`config.mk`:
```
export PLATFORM = ihp-sg13g2
export DESIGN_NAME = rob_param
export DESIGN_NICKNAME = d
export VERILOG_FILES = /design/src/rtl/rob_param.sv
export SDC_FILE = /design/constraint.sdc
export NUM_CORES = 1
export LEC_CHECK = 0
export ABC_AREA = 1
export BUFFER_PORTS_ARGS = -buffer_cell sg13g2_buf_2
export CORE_MARGIN = 25
export CORE_UTILIZATION = 38
export CTS_BUF_LIST = sg13g2_buf_16
export CTS_CLUSTER_DIAMETER = 100
export CTS_CLUSTER_SIZE = 7
export DETAILED_ROUTE_END_ITERATION = 8
export HOLD_SLACK_MARGIN = 0.06
export SLEW_MARGIN = 20
export SYNTH_ARGS = -nofsm -noshare
export SYNTH_HDL_FRONTEND = slang
export SYNTH_SLANG_ARGS = --single-unit
```
`constraint.sdc`:
```
create_clock -name clk -period 2.2 [get_ports clk]
set_input_delay 0.33 -clock clk [delete_from_list [all_inputs] [get_ports clk]]
set_output_delay 0.33 -clock clk [all_outputs]
set_load 0.1 [all_outputs]
```
`src/rtl/rob_param.sv`:
```
// Reorder buffer: in-order allocate/commit with out-of-order completion by tag and mispredict squash.
// Commit outputs are combinational from the head entry; alloc_ready drops when full or during a mispredict.
module rob_param #(
  parameter int  DEPTH  = 8,
  parameter int  PREG_W = 5,
  localparam int IDX_W  = $clog2(DEPTH)
) (
  input  logic              clk,
  input  logic              rst,
  input  logic              alloc_valid,
  output logic              alloc_ready,
  input  logic              alloc_spec,
  input  logic              alloc_store,
  input  logic              alloc_pdst_v,
  input  logic [PREG_W-1:0] alloc_pdst,
  output logic [IDX_W-1:0]  alloc_tag,
  input  logic              cmpl_valid,
  input  logic [IDX_W-1:0]  cmpl_tag,
  output logic              commit_valid,
  input  logic              commit_ready,
  output logic [IDX_W-1:0]  commit_tag,
  output logic              commit_store,
  output logic              commit_pdst_v,
  output logic [PREG_W-1:0] commit_pdst,
  input  logic              resolve_valid,
  input  logic              resolve_ok,
  output logic [IDX_W:0]    count,
  output logic              full,
  output logic              empty
);

  typedef enum logic [1:0] {
    ST_FREE = 2'b00,
    ST_PEND = 2'b01,
    ST_FIN  = 2'b10
  } state_e;

  state_e            state_q [DEPTH];
  state_e            state_d [DEPTH];
  logic [PREG_W-1:0] pdst_q  [DEPTH];
  logic [PREG_W-1:0] pdst_d  [DEPTH];
  logic [DEPTH-1:0]  spec_q, spec_d;
  logic [DEPTH-1:0]  store_q, store_d;
  logic [DEPTH-1:0]  pdv_q, pdv_d;
  logic [IDX_W-1:0]  head_q, head_d;
  logic [IDX_W-1:0]  tail_q, tail_d;
  logic [IDX_W:0]    count_q, count_d;

  logic             mispredict, alloc_fire, commit_fire;
  logic             sq_found, squash;
  logic [IDX_W-1:0] sq_off, sq_idx;
  logic [IDX_W:0]   sq_num;

  assign full        = (count_q == (IDX_W+1)'(DEPTH));
  assign empty       = (count_q == '0);
  assign count       = count_q;
  assign mispredict  = resolve_valid & ~resolve_ok;
  assign alloc_ready = ~full & ~mispredict;
  assign alloc_fire  = alloc_valid & alloc_ready;
  assign alloc_tag   = tail_q;

  // Gated by rst so a reset cycle never retires anything.
  assign commit_valid  = rst & ~empty & (state_q[head_q] == ST_FIN) & ~spec_q[head_q];
  assign commit_fire   = commit_valid & commit_ready;
  assign commit_tag    = head_q;
  assign commit_store  = store_q[head_q];
  assign commit_pdst_v = pdv_q[head_q];
  assign commit_pdst   = pdst_q[head_q];

  // Backward scan so the last hit is the oldest speculative entry.
  always_comb begin
    sq_found = 1'b0;
    sq_off   = '0;
    for (int i = DEPTH-1; i >= 0; i--) begin
      if (((IDX_W+1)'(i) < count_q) && spec_q[head_q + IDX_W'(i)]) begin
        sq_found = 1'b1;
        sq_off   = IDX_W'(i);
      end
    end
  end

  assign squash = mispredict & sq_found;
  assign sq_idx = head_q + sq_off;
  assign sq_num = count_q - {1'b0, sq_off};

  always_comb begin
    state_d = state_q;
    pdst_d  = pdst_q;
    spec_d  = spec_q;
    store_d = store_q;
    pdv_d   = pdv_q;
    head_d  = head_q;
    tail_d  = tail_q;

    if (cmpl_valid && state_q[cmpl_tag] == ST_PEND)
      state_d[cmpl_tag] = ST_FIN;

    if (resolve_valid && resolve_ok) begin
      for (int i = 0; i < DEPTH; i++)
        if (state_q[i] != ST_FREE) spec_d[i] = 1'b0;
    end

    if (commit_fire) begin
      state_d[head_q] = ST_FREE;
      spec_d[head_q]  = 1'b0;
      store_d[head_q] = 1'b0;
      pdv_d[head_q]   = 1'b0;
      head_d          = head_q + 1'b1;
    end

    // Squash after completion so a same-cycle completion cannot resurrect a squashed entry.
    if (squash) begin
      for (int i = 0; i < DEPTH; i++) begin
        if (((IDX_W+1)'(i) >= {1'b0, sq_off}) && ((IDX_W+1)'(i) < count_q)) begin
          state_d[head_q + IDX_W'(i)] = ST_FREE;
          spec_d[head_q + IDX_W'(i)]  = 1'b0;
          store_d[head_q + IDX_W'(i)] = 1'b0;
          pdv_d[head_q + IDX_W'(i)]   = 1'b0;
        end
      end
      tail_d = sq_idx;
    end

    if (alloc_fire) begin
      state_d[tail_q] = ST_PEND;
      spec_d[tail_q]  = alloc_spec;
      store_d[tail_q] = alloc_store;
      pdv_d[tail_q]   = alloc_pdst_v;
      pdst_d[tail_q]  = alloc_pdst;
      tail_d          = tail_q + 1'b1;
    end

    count_d = count_q + (IDX_W+1)'(alloc_fire) - (IDX_W+1)'(commit_fire)
            - (squash ? sq_num : '0);
  end

  always_ff @(posedge clk) begin
    if (!rst) begin
      for (int i = 0; i < DEPTH; i++) begin
        state_q[i] <= ST_FREE;
        pdst_q[i]  <= '0;
      end
      spec_q  <= '0;
      store_q <= '0;
      pdv_q   <= '0;
      head_q  <= '0;
      tail_q  <= '0;
      count_q <= '0;
    end else begin
      state_q <= state_d;
      pdst_q  <= pdst_d;
      spec_q  <= spec_d;
      store_q <= store_d;
      pdv_q   <= pdv_d;
      head_q  <= head_d;
      tail_q  <= tail_d;
      count_q <= count_d;
    end
  end

endmodule
```
Word level (Yosys, flattened, before mapping)
Index checks and enable logic that the tools add are counted. W data, S select, Z words.

Reduce and logical (&&, ||, !) cells: 46. Muxes and demuxes: 174. $add $sub $neg: 13. $lt $le $gt $ge: 53. Bitwise gates (word level): 81. Equal/unequal tests: 3.

Operator list (count): $mux W8 (55); $mux W16 (19); $and A8 B8 Y8 (29); $and A16 B16 Y16 (9); $not A16 Y16 (8); $not A8 Y8 (10); $demux W2 S3 (10); $bwmux W40 (1); $ge A4 B4 Y1 const B (10); $lt A4 B1 Y1 const B (10); $not A3 Y4 (10); $logic_and A1 B1 Y1 (36); $lt A3 B4 Y1 const B (9); $mux W1 (35); $bmux W1 S3 (10); $mux W3 (10); $mux W2 (14); $demux W1 S3 (9); $ge A3 B1 Y1 const B (9); $bwmux W8 (3); $reduce_bool A2 Y1 (9); $lt A3 B4 Y1 const A (4); $or A8 B8 Y8 (2); $bmux W5 S3 (1); other kinds (23) (48).

Register bits after elaboration: 90. Input bits: 18. Word-level logic and storage cells: 392.

Logic depth before layout (Yosys ltp)
Gate-level depths: netlist of the first run.

Word-level depth: 39. Mapped depth: 30. Gate-level depth less buffers: 28.

Worst setup path after synthesis of the first run
Ideal clock, no wire load.

Kind: register to register. Start: reg head_q[0] (netlist: commit_tag[0]). End: reg count_q[3] (netlist: count[3]). Buffers on the path: 2. Setup time: 118 ps. Clock period less this slack: 3404 ps. Slack: -1204 ps. Data required time: 2082 ps. Arrival time: 3286 ps. Stages on the path, launching flop included: 25. Cell sequence: dfrbpq_1 buf_8 inv_4 buf_8 nand2_1 nand3_1 nand2_1 nand2_2 inv_1 nand4_1 a221oi_1 nand2_2 inv_4 nand3_1 a21oi_2 inv_1 nand2_2 nand2_1 nand2_2 nand2_2 nor2_2 nand2_2 nand2_1 nand2_1 nor2b_2.

RTL lines: start, declared (RTL line 45) `logic [IDX_W-1:0] head_q, head_d;`; start signal, assigned (RTL line 146) `head_q <= '0;`; start signal, assigned (RTL line 155) `head_q <= head_d;`; $not A3 Y4 (not written as such) (RTL line 63) `assign commit_valid = rst & ~empty & (state_q[head_q] == ST_FIN) & ~spec_q[head_q];`; $bmux W2 S3 (RTL line 63); $mux W2 (not written as such) (2 in series) (RTL line 63); $eq A2 B2 Y1 (RTL line 63); $and A1 B1 Y1 (RTL line 63); $and A1 B1 Y1 (*) (RTL line 63); via commit_valid (RTL line 19) `output logic commit_valid,`; $and A1 B1 Y1 (*) (RTL line 64) `assign commit_fire = commit_valid & commit_ready;`; $sub A4 B1 Y4 (*) (RTL line 133) `count_d = count_q + (IDX_W+1)'(alloc_fire) - (IDX_W+1)'(commit_fire)`; $sub A4 B4 Y4 (*) (RTL line 134) `- (squash ? sq_num : '0);`; end signal, assigned (RTL line 157) `count_q <= count_d;`; end, declared (RTL line 47) `logic [IDX_W:0] count_q, count_d;`.

Mark *: on every way through the listed nets, which the timed path passes. The rest lies on a longest branch. The select of a mux whose other input is x is not followed. A chain may end at the register's enable or synchronous reset.

Final worst setup path of the first run
Start: reg head_q[0] (netlist: commit_tag[0]). End: reg store_q[3].

Word-level cells in the longest chain between the ends: 39.

Ends and longest elaborated chain: $add A3 B3 Y3 (RTL line 75, 117); $bmux W1 S3 (RTL line 75) `if (((IDX_W+1)'(i) < count_q) && spec_q[head_q + IDX_W'(i)]) begin`; $mux W1 (not written as such) (RTL line 75); $logic_and A1 B1 Y1 (RTL line 75); $mux W3 (8 in series) (RTL line 75); $ge A1 B3 Y1 (RTL line 114) `if (((IDX_W+1)'(i) >= {1'b0, sq_off}) && ((IDX_W+1)'(i) < count_q)) begin`; $logic_and A1 B1 Y1 (RTL line 114); $mux W8 (RTL line 114); [... 16 more ...]; $and A8 B8 Y8 (no source line); $mux W8 (RTL line 114); $mux W8 (RTL line 112) `if (squash) begin`; $and A8 B8 Y8 (no source line); $mux W8 (RTL line 114); $mux W8 (*) (RTL line 112); $bwmux W8 (RTL line 127) `store_d[tail_q] = alloc_store;`; $mux W8 (*) (RTL line 124) `if (alloc_fire) begin`; end signal, assigned (RTL line 153) `store_q <= store_d;`; end, declared (RTL line 43) `logic [DEPTH-1:0] store_q, store_d;`.

Every way passes the cells marked *; elsewhere a longest branch is shown, timed or not. The select of a mux whose other input is x is not followed.

==> impl_results.md, run 1 <==
- Total global-route track usage: approximately 7.9%
- Height of the die: 220 um
- Mapped Avg Cell Area: approximately 13 sq um
- Violated checks: max-fanout violations, negative setup slack
- Site Rows: 44
- Tightest hold margin: between 0.2 and 0.3 ns
- Normalized max-slew margin: between 80 and 90%
- Clk_skew: 0.00967 ns
- Clock-pin slew reported for the worst setup and hold paths after clock tree synthesis: about 0.030 ns
- Max-fanout violation count: 1
- Fraction of the core area covered by cells at the end of the flow: between 50% and 60%
- Final Hold Violating Endpoints: 0
- Final setup vio count: 37
- Layout cell share with drive strength beyond 1: between 15 and 20%
- Routability Congestion: between 0.5 and 0.6
- Total number of yosys warnings: 1
- Peak Freq: ~420 MHz
- Max-slew violation count: 0
- Setup slack of the most critical reg-to-reg path: -0.18 ns
- Cell Area, Synth: between 10000 and 15000 sq um
- CP arrival: 2.46 ns
- Reg-to-Reg Start: commit_tag[0]$_SDFFE_PN0P_
- Total inserted antenna cells: 0
- Cell count of the worst reg-to-reg path: 23
- Number of detailed-route iterations in the first pass: 5
- Most common cell in the netlist: nand2_1
- Net total in the final layout: 1149
- Minimum clock period: between 2 and 2.5 ns
- Floorplan die width: ~220 um
- Post-layout total power: between 4 and 5 mW
- Area added between synthesis and finish: 30.8%
- Register bit count reported by yosys: 90
- IO buf count: 38
- Unrepaired setup endpoints after global routing: true
- Tapcell Cnt: 0
- Routed len/inst: ~26 um
- Final setup slack of the worst path: -0.182 ns
- Most used DFF post-synth: dfrbpq_1
- Worst-Margin Slew: 0.435 ns
- TritonCTS clock tree: done
- Initial detailed-routing violation count: around 400
- Synth top area share: between 30 and 40%
- Clock buffers created by TritonCTS: 17
- Via count of the first global-routing pass: roughly 6700
- Detailed Place HPWL: roughly 23000 um
- Endpoint kind of the worst setup timing path: register
- Worst path required time: around 2.3 ns
- Largest delay contributor family on the critical path: simple AND/OR/NAND/NOR gates
- Largest net degree at the start of global routing: 17
- Placed Instances: around 1100
- Result of the run: finished with violations
- Crit path max fanout: 6
- PD cells: 314 nW/um^2
- Ranking of synthesized cells by area: dfrbpq_1 (40%), nand2_1 (8.0%), o21ai_1 (7.4%)
- Gate count of the mapped netlist: 830
- Number of antenna violations at the first check in global routing: 0
- Count of nets left with antenna violations after detail routing: 0
- Stages on the worst setup path: 23
- Via density: 6.05
- Most used standard cells in the synthesized netlist: nand2_1 (121), dfrbpq_1 (90), o21ai_1 (90)
- Critical Path Source Type: register
- Clock latency reported for the late side of the worst-skew pair: around 0.22 ns
- Reg-to-reg critical path endpoint: store_q[3]$_SDFF_PN0_
- Slowest CP cell: dfrbpq_2
- Count of unique library cells instantiated by Yosys: 35
- Number of cells in the finished layout apart from fillers: between 1000 and 1500
- Startpoint of the tightest hold check path: pdst_q[17]$_SDFFE_PN0P_
- DRC Markers: 0
- Total number of vias: just under 7000
- Max stage delay on crit path: around 0.21 ns
- Overall die area: roughly 49000 sq um
- Root buffer cell: buf_16
- Kind of critical path: reg2reg
- Number of sinks driven by the clock tree: 90
- HP Class: reg2reg
- Top-level port count: 39
- Wire length of the first global-routing pass: between 40000 and 50000 um
- Core Region: about 28000 sq um
- Buffer depth of the longest clock path: 2
- Ordered list of cells on the worst path: buf_8 -> buf_1 -> nand2_2 -> xnor2_1 -> buf_2 -> inv_2 -> nand2_1 -> nand2_2 -> and2_1 -> and2_2 -> buf_1 -> nand2b_1 -> nor2b_2 -> buf_2 -> o21ai_1 -> nor3_2 -> nand3_1 -> nor2_2 -> a21o_1 -> nand3b_1 -> nor2_2 -> nand2_1 -> o21ai_1
- Peak supply drop: about 6.1 mV
- CTS H-tree depth: 4
- Final Routed Wirelength: 29400 um
- Cell accounting for the most synthesized area: dfrbpq_1
- Sequential fraction of the synthesis area: between 30% and 40%
- Final worst-path cycle share: 108%
- Number of maximum-capacitance violations: 0
- Global route total overflow: 0
- Endpoint, Worst Hold: pdst_q[17]$_SDFFE_PN0P_
- Leakage power summed over all cells: roughly 930 nW
- Hold Path Stages: 2
- Starting density of the core: 39.1%
- Buffering stage count on the worst path with inverters included: 6
## worst min-delay path: stages (launching register included)
cell and delay [ns]:
dfrbpq_1 0.17, inv_1 0.03, a21oi_1 0.05
## flip-flops by register name (all words and copies together), names as in the netlist
| name | count |
|---|---|
| alloc_tag | 3 |
| commit_tag | 3 |
| count | 4 |
| pdst_q | 40 |
| pdv_q | 8 |
| spec_q | 8 |
| state_q | 16 |
| store_q | 8 |
## area by class of cell
cell class / count / area (sq um)
Sequential cell: 90 / 4420
Clock inverter: 15 / 81.6
Tie cell: 90 / 653
Fill cell: 1729 / 13800
Timing Repair Buffer: 232 / 2020
Multi-Input combinational cell: 612 / 5960
Inverter: 88 / 546
Clock buffer: 17 / 771
## cell usage in the layout (no fill, tap or decap), types with 10 or more instances in the layout
| cell type | count |
|---|---|
| a221oi_1 | 25 |
| nor2_2 | 15 |
| buf_2 | 56 |
| dfrbpq_1 | 84 |
| tiehi | 90 |
| inv_1 | 78 |
| a22oi_1 | 34 |
| nor2_1 | 51 |
| xnor2_1 | 10 |
| nand3_1 | 52 |
| nand2_1 | 94 |
| nand2_2 | 55 |
| nor3_1 | 10 |
| nor2b_1 | 11 |
| o21ai_1 | 90 |
| a21oi_1 | 81 |
| buf_1 | 164 |
| nand4_1 | 13 |
| buf_16 | 19 |
| inv_2 | 21 |
| a21oi_2 | 10 |
## per-stage QoR
| stage | cell area [sq um] | setup WS (ns) | TNS [ns] |
|---|---|---|---|
| after detailed placement | 12900 | -0.151 | -1.53 |
| after CTS | 14000 | -0.0794 | -1.21 |
| after global routing | 14400 | -0.330 | -10.34 |
| after floorplan | 11800 | -1.01 | -17.67 |
| after global placement | 12900 | -0.119 | -0.683 |
| final | 14400 | -0.182 | -3.76 |
## cells by family (layout without fill, tap and decap cells)
kind of cell | after synthesis | after routing | share of synthesized area (%)
xor+xnor | 12 | 12 | 1.58
flops | 90 | 90 | 39.9
other cells | 1 | 90 | 0.0657
simple gates | 356 | 356 | 28.1
compound gates | 244 | 244 | 22.1
buf+inv | 127 | 352 | 8.23
## power by group
part | internal, mW | switching (mW) | total [mW]
logic | 0.155 | 0.359 | 0.513
registers | 2.29 | 0.0323 | 2.33
clock network | 1.13 | 0.555 | 1.69
total | 3.58 | 0.946 | 4.53
## how the worst max path moves through the flow
stage / start / endpoint / slack [ns]
CTS: commit_tag[0]$_SDFFE_PN0P_ / state_q[10]$_SDFF_PN0_ / -0.08
global placement: commit_tag[0]$_SDFFE_PN0P_ / pdv_q[6]$_SDFF_PN0_ / -0.12
detailed placement: commit_tag[0]$_SDFFE_PN0P_ / pdv_q[6]$_SDFF_PN0_ / -0.15
finish: commit_tag[0]$_SDFFE_PN0P_ / store_q[3]$_SDFF_PN0_ / -0.18
global route: commit_tag[0]$_SDFFE_PN0P_ / store_q[5]$_SDFF_PN0_ / -0.33
floorplan: commit_tag[0]$_SDFFE_PN0P_ / count[3]$_SDFF_PN0_ / -1.01
## repair_timing
action	in CTS	in global routing
setup buffers	23	33
hold buffers	0	0
pin swaps	30	65
gates resized for setup	13	66
endpoints found under the setup margin	31	49
## layer usage
metal / wire (um) / GRT usage, %
Metal5: 0 / 0
Metal4: 1780 / 0.145
Metal3: 13400 / 13.0
Metal2: 14200 / 18.9
Power figures use the tool's default switching activity.
==> run 2, diff against run 1 <==
MAX_ROUTING_LAYER = Metal4   (was unset)
RECOVER_POWER = 50   (was unset)
==> impl_results.md, run 2 (same netlist as run 1, synthesis figures left out) <==
- Overall die area: 48600 sq um (unchanged)
- Slowest CP cell: dfrbpq_2 (unchanged)
- Total global-route track usage: 10.9% (was 7.86%)
- Largest net degree at the start of global routing: 17 (unchanged)
- Worst-Margin Slew: 0.497 ns (was 0.435 ns)
- Uppermost metal layer occupied by signal nets: Metal4 (unchanged)
- Register name with the most flops: pdst_q (unchanged)
- Number of cells in the finished layout apart from fillers: 1145 (was 1144)
- Final worst-path cycle share: 109% (was 108%)
- Post-place instance area: 12900 sq um (unchanged)
- Clock buffers created by TritonCTS: 17 (unchanged)
- Critical Path Source Type: register (unchanged)
- Worst slack at placement: -0.151 ns (unchanged)
- TritonCTS clock tree: done (unchanged)
- Endpoint kind of the worst setup timing path: register (unchanged)
- Most frequent cells in the layout: buf_1 (177), nand2_1 (96), o21ai_1 (90), tiehi (90), dfrbpq_1 (84) (was buf_1 (164), nand2_1 (94), o21ai_1 (90), tiehi (90), dfrbpq_1 (84))
- Starting density of the core: 39.1% (unchanged)
- PD cells: 314 nW/um^2 (about the same)
- Tightest hold margin: 0.287 ns (about the same)
- Worst path required time: 2.28 ns (was 2.27 ns)
- Final setup vio count: 39 (was 37)
- Fraction of the core area covered by cells at the end of the flow: 51.1% (about the same)
- Aggregate negative setup slack: -4.18 ns (was -3.76 ns)
- Amount of wire on Metal4 after detailed routing: 1550 um (was 1780 um)
- Layout Cell Area excl Fill: 14400 sq um (about the same)
- Ordered list of cells on the worst path: buf_8 -> buf_8 -> nand2_1 -> nand2_2 -> nand2_1 -> and2_2 -> a21oi_2 -> nand2_2 -> and2_1 -> and2_2 -> buf_1 -> nand2b_1 -> nor2b_2 -> buf_2 -> o21ai_1 -> nor3_2 -> nand3_1 -> nor2_2 -> a21o_1 -> nand3b_1 -> nor2_2 -> nand2_1 -> o21ai_1 (was buf_8 -> buf_1 -> nand2_2 -> xnor2_1 -> buf_2 -> inv_2 -> nand2_1 -> nand2_2 -> and2_1 -> and2_2 -> buf_1 -> nand2b_1 -> nor2b_2 -> buf_2 -> o21ai_1 -> nor3_2 -> nand3_1 -> nor2_2 -> a21o_1 -> nand3b_1 -> nor2_2 -> nand2_1 -> o21ai_1)
- Layout cell share with drive strength beyond 1: 18.2% (was 19.3%)
- Detailed Place HPWL: 22800 um (unchanged)
- Top-level port count: 39 (unchanged)
- Root buffer cell: buf_16 (unchanged)
- Buffer depth of the longest clock path: 2 (unchanged)
- Total number of vias: 6928 (was 6924)
- IO buf count: 38 (unchanged)
- Crit path max fanout: 6 (unchanged)
- Flip-flop count of the largest register, all copies and words added: 40 (unchanged)
- Most Frequent Cell on Critical Path: nand2_1
- Final setup slack of the worst path: -0.204 ns (was -0.182 ns)
- Floorplan die width: 220 um (unchanged)
- Result of the run: finished with violations (unchanged)
- CTS H-tree depth: 4 (unchanged)
- Via count of the first global-routing pass: 6737 (was 6704)
- Max stage delay on crit path: 0.22 ns (was 0.21 ns)
- Normalized max-slew margin: 80.2% (was 82.6%)
- Top flop regs: pdst_q: 40 flops, state_q: 16 flops (unchanged)
- Count of nets left with antenna violations after detail routing: 0 (unchanged)
- Placed Instances: 1069 (unchanged)
- Net total in the final layout: 1150 (was 1149)
- Final Hold Violating Endpoints: 0 (unchanged)
- Tapcell Cnt: 0 (unchanged)
- Height of the die: 220 um (unchanged)
- Clock latency reported for the late side of the worst-skew pair: 0.22 ns (about the same)
- Routability Congestion: 0.639 (was 0.516)
- Wire length of the first global-routing pass: 44000 um (about the same)
- Number of antenna violations at the first check in global routing: 0 (unchanged)
- CP arrival: 2.48 ns (was 2.46 ns)
- Max-slew violation count: 0 (unchanged)
- Peak Freq: 416 MHz (was 420 MHz)
- Final Routed Wirelength: 29400 um (about the same)
- Clock-pin slew reported for the worst setup and hold paths after clock tree synthesis: 0.03 ns (about the same)
- Routed len/inst: 25.7 um (about the same)
- Initial detailed-routing violation count: 435 (was 395)
- Kind of critical path: reg2reg (unchanged)
- Metal2 wire length: 14400 um (was 14200 um)
- Max-fanout violation count: 1 (unchanged)
- Clk_skew: 0.00917 ns (was 0.00967 ns)
- Largest delay contributor family on the critical path: simple AND/OR/NAND/NOR gates (unchanged)
- Total inserted antenna cells: 0 (unchanged)
- Global route total overflow: 0 (unchanged)
- Leakage power summed over all cells: 926 nW (was 927 nW)
- Buffering stage count on the worst path with inverters included: 4 (was 6)
- Post-layout total power: 4.53 mW (about the same)
- Unrepaired setup endpoints after global routing: true (unchanged)
- Number of detailed-route iterations in the first pass: 5 (unchanged)
- Core Region: 28300 sq um (unchanged)
- Minimum clock period: 2.40 ns (was 2.38 ns)
- Violated checks: max-fanout violations, negative setup slack (unchanged)
- Site Rows: 44 (unchanged)
- Via density: 6.05 (about the same)
- Area added between synthesis and finish: 30.6% (was 30.8%)
- Peak supply drop: 6.12 mV (was 6.11 mV)
- DRC Markers: 0 (unchanged)
- HP Class: reg2reg (unchanged)
- Number of sinks driven by the clock tree: 90 (unchanged)
- Routed wire length on Metal3: 13500 um (was 13400 um)
- Number of maximum-capacitance violations: 0 (unchanged)
- Most frequent standard cell in the layout excluding fill and tap cells: buf_1 (unchanged)
## run 2: cell types whose count changed in the layout (fill, tap and decap cells not counted)
cell     change
nand2_1      +2
buf_2       -12
nor2_1       -2
nor2_2       +2
buf_1       +13
a21oi_1      +1
a21oi_2      -1
nand2_2      -2
## run 2: path summary, 6_finish.rpt
path / start / to / slack, ns / cells past startpoint
max: commit_tag[0]$_SDFFE_PN0P_ / store_q[3]$_SDFF_PN0_ / -0.20 / 23
min: pdst_q[17]$_SDFFE_PN0P_ / pdst_q[17]$_SDFFE_PN0P_ / 0.29 / 2
max reg2reg: commit_tag[0]$_SDFFE_PN0P_ / store_q[3]$_SDFF_PN0_ / -0.20 / 23
min reg2reg: pdst_q[17]$_SDFFE_PN0P_ / pdst_q[17]$_SDFFE_PN0P_ / 0.29 / 2
## run 2: repair_timing
action	4_1_cts	5_1_grt
gates resized for setup	13	64
setup endpoints to repair	31	49
setup buffers	23	34
pin swaps	30	62
hold buffers	0	0
## run 2: final cells by class
class,count,area [sq um]
Tie cell,90,653
Inverter,88,546
Fill cell,1733,13800
Multi-Input combinational cell,612,5960
Timing Repair Buffer,233,2000
Clock inverter,15,81.6
Sequential cell,90,4420
Clock buffer,17,771
## run 2: power by group
part           switching (mW)  internal, mW
Sequential             0.0325          2.29
Combinational           0.358         0.152
Clock                   0.555          1.13
## run 2: worst register-to-register path: stages, from the launching register on
cell      delay (ns)
dfrbpq_2        0.22
buf_8           0.10
buf_8           0.08
nand2_1         0.07
nand2_2         0.07
nand2_1         0.07
and2_2          0.11
a21oi_2         0.06
nand2_2         0.05
and2_1          0.09
and2_2          0.11
buf_1           0.07
nand2b_1        0.04
nor2b_2         0.17
buf_2           0.12
o21ai_1         0.06
nor3_2          0.10
nand3_1         0.10
nor2_2          0.08
a21o_1          0.13
nand3b_1        0.16
nor2_2          0.11
nand2_1         0.07
o21ai_1         0.04
## run 2: per-layer routing
metal	vias up	track usage (%)
Metal1	3451	-
Metal2	3220	18.9
Metal3	257	13.0
Metal4	0	0.209
Metal5	-	-
==> run 3, diff against run 2 <==
CORE_UTILIZATION = 56   (was 38)
GPL_ROUTABILITY_DRIVEN = 0   (was unset)
PLACE_DENSITY = 0.76   (was unset)
==> impl_results.md, run 3 (same netlist as run 1, synthesis figures left out) <==
- Final Hold Violating Endpoints: 0 (unchanged)
- Number of sinks driven by the clock tree: 90 (unchanged)
- Final Routed Wirelength: 28200 um (was 29400 um)
- Worst-Margin Slew: 0.425 ns (was 0.497 ns)
- Slowest CP cell: dfrbpq_2 (unchanged)
- Layout cell share with drive strength beyond 1: 16.5% (was 18.2%)
- CTS H-tree depth: 4 (unchanged)
- Clock latency reported for the late side of the worst-skew pair: 0.22 ns (about the same)
- Total number of vias: 7018 (was 6928)
- Overall die area: 36300 sq um (was 48600 sq um)
- Buffering stage count on the worst path with inverters included: 6 (was 4)
- Clock-pin slew reported for the worst setup and hold paths after clock tree synthesis: 0.03 ns (about the same)
- Largest delay contributor family on the critical path: simple AND/OR/NAND/NOR gates (unchanged)
- Top-level port count: 39 (unchanged)
- PD cells: 321 nW/um^2 (was 314 nW/um^2)
- Kind of critical path: reg2reg (unchanged)
- Most Frequent Cell on Critical Path: buf_1 (was nand2_1)
- Leakage power summed over all cells: 406 nW (was 926 nW)
- Total inserted antenna cells: 0 (unchanged)
- Normalized max-slew margin: 83.1% (was 80.2%)
- Flip-flop count of the largest register, all copies and words added: 40 (unchanged)
- Amount of wire on Metal4 after detailed routing: 2370 um (was 1550 um)
- Metal2 wire length: 14000 um (was 14400 um)
- Worst path required time: 2.29 ns (was 2.28 ns)
- Total global-route track usage: 14.3% (was 10.9%)
- Wire length of the first global-routing pass: 43800 um (was 44000 um)
- Endpoint kind of the worst setup timing path: register (unchanged)
- Register name with the most flops: pdst_q (unchanged)
- Aggregate negative setup slack: -3.83 ns (was -4.18 ns)
- HP Class: reg2reg (unchanged)
- Global route total overflow: 0 (unchanged)
- CP arrival: 2.47 ns (was 2.48 ns)
- Net total in the final layout: 1103 (was 1150)
- Filler Cells Inserted: 877 (was 1733)
- Tapcell Cnt: 0 (unchanged)
- Number of detailed-route iterations in the first pass: 7 (was 5)
- Peak Freq: 419 MHz (was 416 MHz)
- Minimum clock period: 2.39 ns (was 2.40 ns)
- DRC Markers: 0 (unchanged)
- Most frequent standard cell in the layout excluding fill and tap cells: buf_1 (unchanged)
- Via density: 6.39 (was 6.05)
- IO buf count: 38 (unchanged)
- Ordered list of cells on the worst path: buf_1 -> nor2_2 -> xnor2_1 -> nand3_1 -> nand3_1 -> and2_1 -> and2_2 -> nand2b_1 -> or2_1 -> nand2_2 -> inv_2 -> buf_1 -> a221oi_1 -> inv_1 -> o21ai_1 -> buf_2 -> buf_1 -> nand2_1 -> a21oi_1 (was buf_8 -> buf_8 -> nand2_1 -> nand2_2 -> nand2_1 -> and2_2 -> a21oi_2 -> nand2_2 -> and2_1 -> and2_2 -> buf_1 -> nand2b_1 -> nor2b_2 -> buf_2 -> o21ai_1 -> nor3_2 -> nand3_1 -> nor2_2 -> a21o_1 -> nand3b_1 -> nor2_2 -> nand2_1 -> o21ai_1)
- Buffer depth of the longest clock path: 2 (unchanged)
- Worst slack at placement: -0.0941 ns (was -0.151 ns)
- Height of the die: 190 um (was 220 um)
- Max-slew violation count: 0 (unchanged)
- Core Region: 19000 sq um (was 28300 sq um)
- Starting density of the core: 58.1% (was 39.1%)
- Clk_skew: 0.00826 ns (was 0.00917 ns)
- Final setup vio count: 36 (was 39)
- Final worst-path cycle share: 108% (was 109%)
- Hold-fix buffers, CTS: 0 (unchanged)
- Largest net degree at the start of global routing: 17 (unchanged)
- Area added between synthesis and finish: 26.0% (was 30.6%)
- Critical Path Source Type: register (unchanged)
- Routed len/inst: 25.7 um (about the same)
- Clock buffers created by TritonCTS: 17 (unchanged)
- Count of nets left with antenna violations after detail routing: 0 (unchanged)
- Result of the run: finished with violations (unchanged)
- TritonCTS clock tree: done (unchanged)
- Via count of the first global-routing pass: 6733 (was 6737)
- Max stage delay on crit path: 0.25 ns (was 0.22 ns)
- Unrepaired setup endpoints after global routing: true (unchanged)
- Crit path max fanout: 8 (was 6)
- Detailed Place HPWL: 21600 um (was 22800 um)
- Number of antenna violations at the first check in global routing: 0 (unchanged)
- Layout Cell Area excl Fill: 13900 sq um (was 14400 sq um)
- Site Rows: 36 (was 44)
- Final setup slack of the worst path: -0.186 ns (was -0.204 ns)
- Floorplan die width: 190 um (was 220 um)
- Max-fanout violation count: 1 (unchanged)
- Peak supply drop: 7.53 mV (was 6.12 mV)
- Routed wire length on Metal3: 11800 um (was 13500 um)
- Post-place instance area: 12500 sq um (was 12900 sq um)
- Violated checks: max-fanout violations, negative setup slack (unchanged)
- Number of maximum-capacitance violations: 0 (unchanged)
- Initial detailed-routing violation count: 612 (was 435)
- Top flop regs: pdst_q: 40 flops, state_q: 16 flops (unchanged)
- Most frequent cells in the layout: buf_1 (133), nand2_1 (102), o21ai_1 (90), tiehi (90), a21oi_1 (87) (was buf_1 (177), nand2_1 (96), o21ai_1 (90), tiehi (90), dfrbpq_1 (84))
- Root buffer cell: buf_16 (unchanged)
==> run 3: changes by cell type in the layout (fill, tap and decap cells not counted), sizes merged <==
cell	change
buf	-47
==> run 3: tightest hold or removal path, delay by kind of cell, from the launching register on <==
family          cells  cell delay (ns)
compound gates      1             0.05
buf+inv             1             0.03
flops               1             0.17
==> run 3: final timing paths <==
path                                                 to  cells past startpoint  slack (ns)                        from
worst max-delay path             state_q[12]$_SDFF_PN0_                     19       -0.19  commit_tag[0]$_SDFFE_PN0P_
worst min-delay path            pdst_q[15]$_SDFFE_PN0P_                      2        0.29     pdst_q[15]$_SDFFE_PN0P_
worst max register to register   state_q[12]$_SDFF_PN0_                     19       -0.19  commit_tag[0]$_SDFFE_PN0P_
worst min register to register  pdst_q[15]$_SDFFE_PN0P_                      2        0.29     pdst_q[15]$_SDFFE_PN0P_
==> run 3: report_power, final <==
part,internal [mW],switching (mW)
logic,0.135,0.347
registers,2.29,0.0316
clock network,1.13,0.525
total,3.56,0.903
==> run 3: through the flow <==
stage | power, mW | util [%] | hold slack [ns] | cells
floorplan | 2.67 | - | 0.266 | 919
global placement | 2.78 | 65.6 | 0.278 | 1007
detailed placement | 2.79 | 65.6 | 0.280 | 1007
CTS | 4.46 | 72.1 | 0.289 | 1081
global route | 4.59 | 73.2 | 0.304 | 1098
finish | 4.47 | 73.2 | 0.287 | 1098
==> run 3: what timing repair did <==
action                     CTS  global route
setup endpoints to repair   27            45
gates resized for setup     17            25
cloned                       0             0
pin swaps                   29            37
setup buffers               42            21
==> run 3: per-layer routing <==
layer	up-vias	share of wire, %	GRT usage (%)
Metal1	3360	-	-
Metal4	0	8.4	0.454
Metal3	417	42	15.4
Metal2	3241	50	26.7
Metal5	-	0	-
==> run 3: final cells by class <==
| type | instances | area (sq um) | area share [%] |
|---|---|---|---|
| Tie cell | 90 | 653 | 4.69 |
| Multi-Input combinational cell | 612 | 5850 | 42.0 |
| Sequential cell | 90 | 4420 | 31.8 |
| Timing Repair Buffer | 186 | 1600 | 11.5 |
| Clock inverter | 15 | 81.6 | 0.587 |
| Inverter | 88 | 544 | 3.91 |
| Clock buffer | 17 | 771 | 5.54 |
